`src/rtl/reducer_accumulator.sv`:
```
// Reducer-side per-cluster store: sweeps entries to zero, then accumulates point vectors and point
// counts, and serves both to the merger through two independent one-cycle-latency read ports.
module reducer_accumulator #(
  parameter int CENTRE_WIDTH = 32,
  parameter int SUM_WIDTH    = 64,
  parameter int DIMENSION    = 4,
  parameter int BRAM_BITS    = 3
) (
  input  logic                              clock,
  input  logic                              reset_n,
  input  logic                              i_clear,
  input  logic                              i_pt_valid,
  output logic                              o_pt_ready,
  input  logic [BRAM_BITS-1:0]              i_pt_cluster,
  input  logic [CENTRE_WIDTH*DIMENSION-1:0] i_pt_data,
  input  logic                              i_pt_last,
  output logic                              o_acc_done,
  input  logic                              i_ce_sum,
  input  logic [BRAM_BITS-1:0]              i_sum_address,
  output logic [SUM_WIDTH*DIMENSION-1:0]    o_sum_pts,
  input  logic                              i_ce_counter,
  input  logic [BRAM_BITS-1:0]              i_counter_address,
  output logic [31:0]                       o_count_pts
);

  localparam int DEPTH = 2 ** BRAM_BITS;
  localparam logic [BRAM_BITS-1:0] LAST_IDX = BRAM_BITS'(DEPTH - 1);

  typedef enum logic [1:0] {
    S_CLEAR = 2'd0,
    S_ACCUM = 2'd1,
    S_DONE  = 2'd2
  } state_t;

  state_t                                        state_q;
  logic [BRAM_BITS-1:0]                          idx_q;
  logic                                          ready_q;
  logic                                          done_q;
  logic [DEPTH-1:0][DIMENSION-1:0][SUM_WIDTH-1:0] sum_q;
  logic [DEPTH-1:0][31:0]                        count_q;
  logic                                          accept_s;

  function automatic logic [SUM_WIDTH-1:0] sext(input logic [CENTRE_WIDTH-1:0] x);
    return {{(SUM_WIDTH - CENTRE_WIDTH){x[CENTRE_WIDTH-1]}}, x};
  endfunction

  function automatic logic [31:0] sat_inc(input logic [31:0] c);
    return (c == 32'hFFFF_FFFF) ? c : c + 32'd1;
  endfunction

  // A clear request in the same cycle always beats a presented point.
  assign accept_s   = ready_q & i_pt_valid & ~i_clear;
  assign o_pt_ready = ready_q;
  assign o_acc_done = done_q;

  // Control FSM with registered ready/done decodes of the next state
  always_ff @(posedge clock or negedge reset_n) begin
    if (!reset_n) begin
      state_q <= S_CLEAR;
      idx_q   <= '0;
      ready_q <= 1'b0;
      done_q  <= 1'b0;
    end else begin
      case (state_q)
        S_CLEAR: begin
          done_q <= 1'b0;
          if (i_clear) begin
            idx_q   <= '0;
            ready_q <= 1'b0;
          end else if (idx_q == LAST_IDX) begin
            idx_q   <= '0;
            state_q <= S_ACCUM;
            ready_q <= 1'b1;
          end else begin
            idx_q   <= idx_q + 1'b1;
            ready_q <= 1'b0;
          end
        end
        S_ACCUM: begin
          if (i_clear) begin
            state_q <= S_CLEAR;
            idx_q   <= '0;
            ready_q <= 1'b0;
            done_q  <= 1'b0;
          end else if (accept_s && i_pt_last) begin
            state_q <= S_DONE;
            ready_q <= 1'b0;
            done_q  <= 1'b1;
          end else begin
            ready_q <= 1'b1;
            done_q  <= 1'b0;
          end
        end
        S_DONE: begin
          ready_q <= 1'b0;
          if (i_clear) begin
            state_q <= S_CLEAR;
            idx_q   <= '0;
            done_q  <= 1'b0;
          end else begin
            done_q  <= 1'b1;
          end
        end
        default: begin
          state_q <= S_CLEAR;
          idx_q   <= '0;
          ready_q <= 1'b0;
          done_q  <= 1'b0;
        end
      endcase
    end
  end

  // Entry storage: zeroing sweep or single-cycle read-modify-write of one cluster
  always_ff @(posedge clock or negedge reset_n) begin
    if (!reset_n) begin
      sum_q   <= '0;
      count_q <= '0;
    end else if (state_q == S_CLEAR) begin
      sum_q[idx_q]   <= '0;
      count_q[idx_q] <= 32'd0;
    end else if (accept_s) begin
      for (int d = 0; d < DIMENSION; d++) begin
        sum_q[i_pt_cluster][d] <= sum_q[i_pt_cluster][d]
                                  + sext(i_pt_data[d*CENTRE_WIDTH +: CENTRE_WIDTH]);
      end
      count_q[i_pt_cluster] <= sat_inc(count_q[i_pt_cluster]);
    end
  end

  // Merger read ports; registered so data lines up with the merger's registered ce mux
  always_ff @(posedge clock or negedge reset_n) begin
    if (!reset_n) begin
      o_sum_pts   <= '0;
      o_count_pts <= 32'd0;
    end else begin
      if (i_ce_sum) begin
        o_sum_pts <= sum_q[i_sum_address];
      end
      if (i_ce_counter) begin
        o_count_pts <= count_q[i_counter_address];
      end
    end
  end

endmodule

```
`config.mk`:
```
export PLATFORM = asap7
export DESIGN_NAME = reducer_accumulator
export DESIGN_NICKNAME = d
export VERILOG_FILES = /design/src/rtl/reducer_accumulator.sv
export SDC_FILE = /design/constraint.sdc
export NUM_CORES = 2
export LEC_CHECK = 0
export BUFFER_PORTS_ARGS = -buffer_cell BUFx2_ASAP7_75t_R
export CORE_MARGIN = 1
export CORE_UTILIZATION = 41
export CORNER = WC
export CTS_CLUSTER_DIAMETER = 25
export CTS_CLUSTER_SIZE = 25
export DETAILED_ROUTE_END_ITERATION = 12
export PLACE_DENSITY = 0.67
export SYNTH_ARGS = -nofsm -noshare
export SYNTH_HDL_FRONTEND = slang
export SYNTH_SLANG_ARGS = --single-unit
```
`constraint.sdc`:
```
# times in ps, capacitances in fF
create_clock -name clock -period 1880 [get_ports clock]
set_clock_uncertainty 10 [all_clocks]
set_input_delay 376 -clock clock [delete_from_list [all_inputs] [get_ports clock]]
set_output_delay 376 -clock clock [all_outputs]
set_load 10 [all_outputs]
```
# After elaboration in Yosys (flattened, before gate mapping)
# Index checks and enable logic that the tools add are counted.
# classes
addsub	6
magnitude_cmp	6
eq_ne	9
n_mux	51
n_bitwise	7
n_reduce_logical	7
# ops
operator	count
bitwise mux 2048 bit	4
2-to-1 mux 2048 bit	2
demux 256 bit (select 3 bit)	5
bitwise AND 2048 bit	1
inverter 2048 bit	1
binary-select mux 256 bit (select 3 bit)	2
2-to-1 mux 256 bit	6
adder 64 bit	4
bitwise AND 256 bit	1
bitwise mux 256 bit	1
inverter 256 bit	1
binary-select mux 32 bit (select 3 bit)	2
demux 32 bit (select 3 bit)	2
2-to-1 mux 192 bit	1
2-to-1 mux 32 bit	5
2-to-1 mux 128 bit	1
2-to-1 mux 64 bit	1
adder 32 x 1 -> 32 bit (second input constant)	1
equality test 32 bit (second input constant)	1
< comparator 3 x 4 -> 1 bit (second input constant)	4
2-to-1 mux 2 bit	5
2-to-1 mux 3 bit	3
2-to-1 mux 1 bit	7
>= comparator 3 x 1 -> 1 bit (second input constant)	2
other kinds (17)	23
# totals
register_bits	2599
in_bits	144
out_inout_bits	290
elab_cells	132

# Logic depth before layout (Yosys ltp)
# depth
word_depth	10
ltp_mapped	21
mapped_depth_nobuf	17

# Worst setup path after synthesis
# Ideal clock, no wire load.
# synth_timing
kind	input port to flip-flop
from	in i_pt_cluster[0]
to	reg sum_q[186] in the netlist's numbering
setup_time_ps	33.8
t_arrival_ps	1245.1
path_slack_ps	591.1
stages	21
cell_sequence	BUFx12f > BUFx12f > BUFx2 > NAND2x1 > OA211x2 > AO21x1 > OA21x2 > INVx1 > FAx1 > AO21x1 > AO21x1 > AO32x1 > AND4x1 > OA21x2 > OA221x2 > AO21x1 > AO221x1 > XOR2x2 > BUFx2 > AO21x1 > AND2x2
# synth_between
elab_chain_cells	9
# synth_lines
element	line	source
start: declaration	14	input logic [BRAM_BITS-1:0] i_pt_cluster,
binary-select mux 256 bit (select 3 bit)	124	sum_q[i_pt_cluster][d] <= sum_q[i_pt_cluster][d]
2-to-1 mux 256 bit (implied by the code)	124	
adder 64 bit	125	+ sext(i_pt_data[d*CENTRE_WIDTH +: CENTRE_WIDTH]);
bitwise mux 2048 bit (3 in a row)	124	
bitwise mux 2048 bit *	124	
2-to-1 mux 2048 bit *	122	end else if (accept_s) begin
2-to-1 mux 2048 bit *	119	end else if (state_q == S_CLEAR) begin
end signal: indexed assignment	124	
end: declaration	39	logic [DEPTH-1:0][DIMENSION-1:0][SUM_WIDTH-1:0] sum_q;
# Every way passes the cells marked *; elsewhere a longest branch is shown, timed or not. The select of a mux whose other input is x is not followed.
# A chain may end at the register's enable or synchronous reset.

# Final worst setup path
# layout_timing
from	in i_pt_cluster[0]
to	reg sum_q[56] in the netlist's numbering
# layout_between
elab_chain_cells	10
# layout_lines
element	line
branches (longest 7 deep; another with adder 64 bit)	-
bitwise mux 2048 bit *	124
2-to-1 mux 2048 bit *	122
2-to-1 mux 2048 bit *	119
# Mark *: on every way between the ends. The select of a mux whose other input is x is not followed.

==> results.json <==
{
  "nNetsFinal": 22100,
  "cts_setup_buffers": 0,
  "grtUsageTotal": 0.163,
  "final_area_sq_um": 2790,
  "die_w_microns": 82.6,
  "clk_path_buf_depth": 4,
  "slew_headroom": -0.0572,
  "cp_slowest_stage_delay_ps": 144,
  "cts_tree": "done",
  "core_sq_um": 6480,
  "drive_above_1_share": 0.291,
  "ir_drop_mv": 0.909,
  "initial_utilization": 0.411,
  "outcome": "finished with violations",
  "hp-class": "flop to flop",
  "violations": "max-slew violations",
  "grt_pass1_vias": 182000,
  "diodes": 0,
  "firstDrtPassIters": 6,
  "rsz0062_at_grt": "no",
  "grt_max_degree": 98,
  "grt_pass1_wl_mm": 131,
  "viasPerCell": 9.74,
  "r2r-start": "state_q[1]",
  "synth_top_area_share": 0.370,
  "start_kind": "input port",
  "clkSinkCount": 2599,
  "hold_viol_final": 0,
  "wl_m3_mm": 45.1,
  "post_cts_resized": 0,
  "drc_errors": 0,
  "tightest_slew_ps": 338,
  "hp-start": "sum_q[776]",
  "synth_ff_type": "DFFASRHQNx1",
  "pin_count": 434,
  "hold_buffers": 0,
  "syn_area_sq_um": 2660,
  "critPathKind": "input port to flop",
  "place_area_sq_um": 2740,
  "syn_area_per_cell_sq_um": 0.131,
  "ys_seq_area_frac": 0.370,
  "crit_arrival_ps": 1572,
  "cts_buffers": 118,
  "wirelength_mm": 97.2,
  "wl_m4_mm": 19.7,
  "power_density_nw_per_um2": 1270,
  "area_delta_synth_final_pct": 4.95,
  "synth.distinct_cells": 51,
  "synth_warnings": 1,
  "power_mw": 3.55,
  "cts-root-buf": "BUFx16f",
  "dpl.hpwl_mm": 60.8,
  "timing.final.crit_share": 0.766,
  "cp-end-kind": "flop",
  "cp_common_cell": "OA21x2",
  "fillerInstances": 32100,
  "cp_slowest_cell": "NOR2x2",
  "synth_commonest_cells": "DFFASRHQNx1, AO21x1, INVx1, BUFx2, OA21x2",
  "wl_m2_mm": 28.2,
  "ys_async_sr_fraction": 1.00,
  "post-place-ws_ps": 311,
  "synth_most_common_cell": "DFFASRHQNx1",
  "finalSetupViolCount": 0,
  "numPortBuffers": 433,
  "wl_per_cell_microns": 4.23,
  "cp_max_fo": 38,
  "ys_ff_latch": 2599,
  "p_leak_nw": 29700,
  "path_cells": "BUFx8 -> BUFx3 -> NOR2x2 -> BUFx5 -> OA211x2 -> AO21x1 -> OA21x2 -> NOR2x1 -> AND4x1 -> AND5x1 -> AOI221x1 -> AO21x1 -> OA21x2 -> OA21x2 -> OA21x2 -> XNOR2x2 -> OAI22x1",
  "crit_start": "i_pt_cluster[0]",
  "clkLatencyLatePin_ps": 197,
  "globalplace.congestion": 0.629,
  "ys_top_cells_by_area": "DFFASRHQNx1, AO21x1, OA211x2, OA21x2, NAND2x1",
  "syn_inst": 20300,
  "yosysTopAreaCell": "DFFASRHQNx1",
  "drv_slew": 86,
  "required_ps": 2012,
  "grt_overflow": 0,
  "htreeDepth": 3,
  "post-route-min-period_ps": 1440,
  "dieArea_sq_um": 6820,
  "ant_nets": 0,
  "vias": 224000,
  "die_height_microns": 82.6,
  "max_cap_viol_count": 0,
  "placement_rows": 298,
  "setup_tns_ps": 0,
  "worst_slack_ps": 440,
  "whs_ps": 73.3,
  "fmax_mhz": 694,
  "drt_iter0_markers": 6904,
  "path_clk_slew_ps": 25
}
-- through the flow --
step / std cells / util
after floorplan: 22900 / -
after global placement: 22900 / 0.423
after detailed placement: 22900 / 0.423
after CTS: 23000 / 0.431
after global routing: 23000 / 0.431
final: 23000 / 0.431
-- path summary, 6_finish.rpt --
kind,to,slack (ps),depth (start not counted)
min reg2reg,sum_q[776],73,1
max reg2reg,sum_q[510],741,9
max in group asynchronous,sum_q[34],1159,4
max,sum_q[56],440,17
min,sum_q[776],73,1
min in group asynchronous,o_sum_pts[90],174,1
-- routing by layer --
| metal | global-route usage | part of all wire | up-vias |
|---|---|---|---|
| M4 | 0.0781 | 0.20 | 2493 |
| M7 | 0.000531 | 0.00041 | - |
| M6 | 0 | 0.0010 | 10 |
| M2 | 0.361 | 0.29 | 125000 |
| M5 | 0.0406 | 0.043 | 118 |
| M3 | 0.320 | 0.46 | 24900 |
| M1 | - | - | 71400 |
-- cell usage in the layout, fill, tap and decap left out, drive strengths merged, types with 22 or more instances in the layout --
master / n
AND2: 1087
AND3: 441
AND4: 220
AO21: 2409
AO211: 23
AO22: 86
AO221: 174
AO222: 22
AO31: 68
AO32: 245
AOI21: 102
AOI211: 33
AOI22: 62
AOI221: 43
BUF: 1035
DFFASRHQN: 2599
INV: 2015
MAJ: 112
NAND2: 1547
NAND3: 24
NOR2: 995
OA21: 1595
OA211: 1518
OA22: 96
OA222: 43
OA31: 41
OAI21: 113
OAI22: 921
OR2: 192
OR3: 821
OR4: 124
TIEHI: 2599
XNOR2: 351
XOR2: 145
-- cell type report --
cell class                 count  area, sq um  share of cell area
multi-input combinational  13700         1440               0.516
sequential                  2599          985               0.353
tie                         2599          114              0.0407
inverter                    2014         88.6              0.0317
timing repair buffer         914         81.7              0.0292
clock buffer                 121         51.9              0.0186
tap                         1046         30.5              0.0109
clock inverter                 3        0.904            0.000323
-- registers in the layout, indices dropped and copies added, names as in the netlist --
register / cells
sum_q: 2048
count_q: 256
o_sum_pts: 256
o_count_pts: 32
idx_q: 3
state_q: 2
o_acc_done: 1
o_pt_ready: 1
-- worst max-delay path: cells and delay by family --
family / cells / cell delay [ps]
and+or+nand+nor: 4 / 338
AOI/OAI and AO/OA: 9 / 447
xor gates and xnor gates: 1 / 69
buffers and inverters: 3 / 268
-- power breakdown --
group | total, mW | switching, mW | internal, mW
Clock | 0.944 | 0.444 | 0.499
Combinational | 1.41 | 0.850 | 0.534
Sequential | 1.20 | 0.125 | 1.07
-- kinds of logic (layout without fill, tap and decap cells) --
group	after synthesis	in the layout	synth area share
AO/OA/AOI/OAI	7618	7618	0.322
XOR/XNOR	496	496	0.0299
buffers and inverters	3966	3052	0.0885
other	1	2599	0.0000164
AND/OR/NAND/NOR	5485	5485	0.184
flip-flops	2599	2599	0.370
adder cells (fa/ha/maj)	116	116	0.00583
Power figures use the tool's default switching activity.
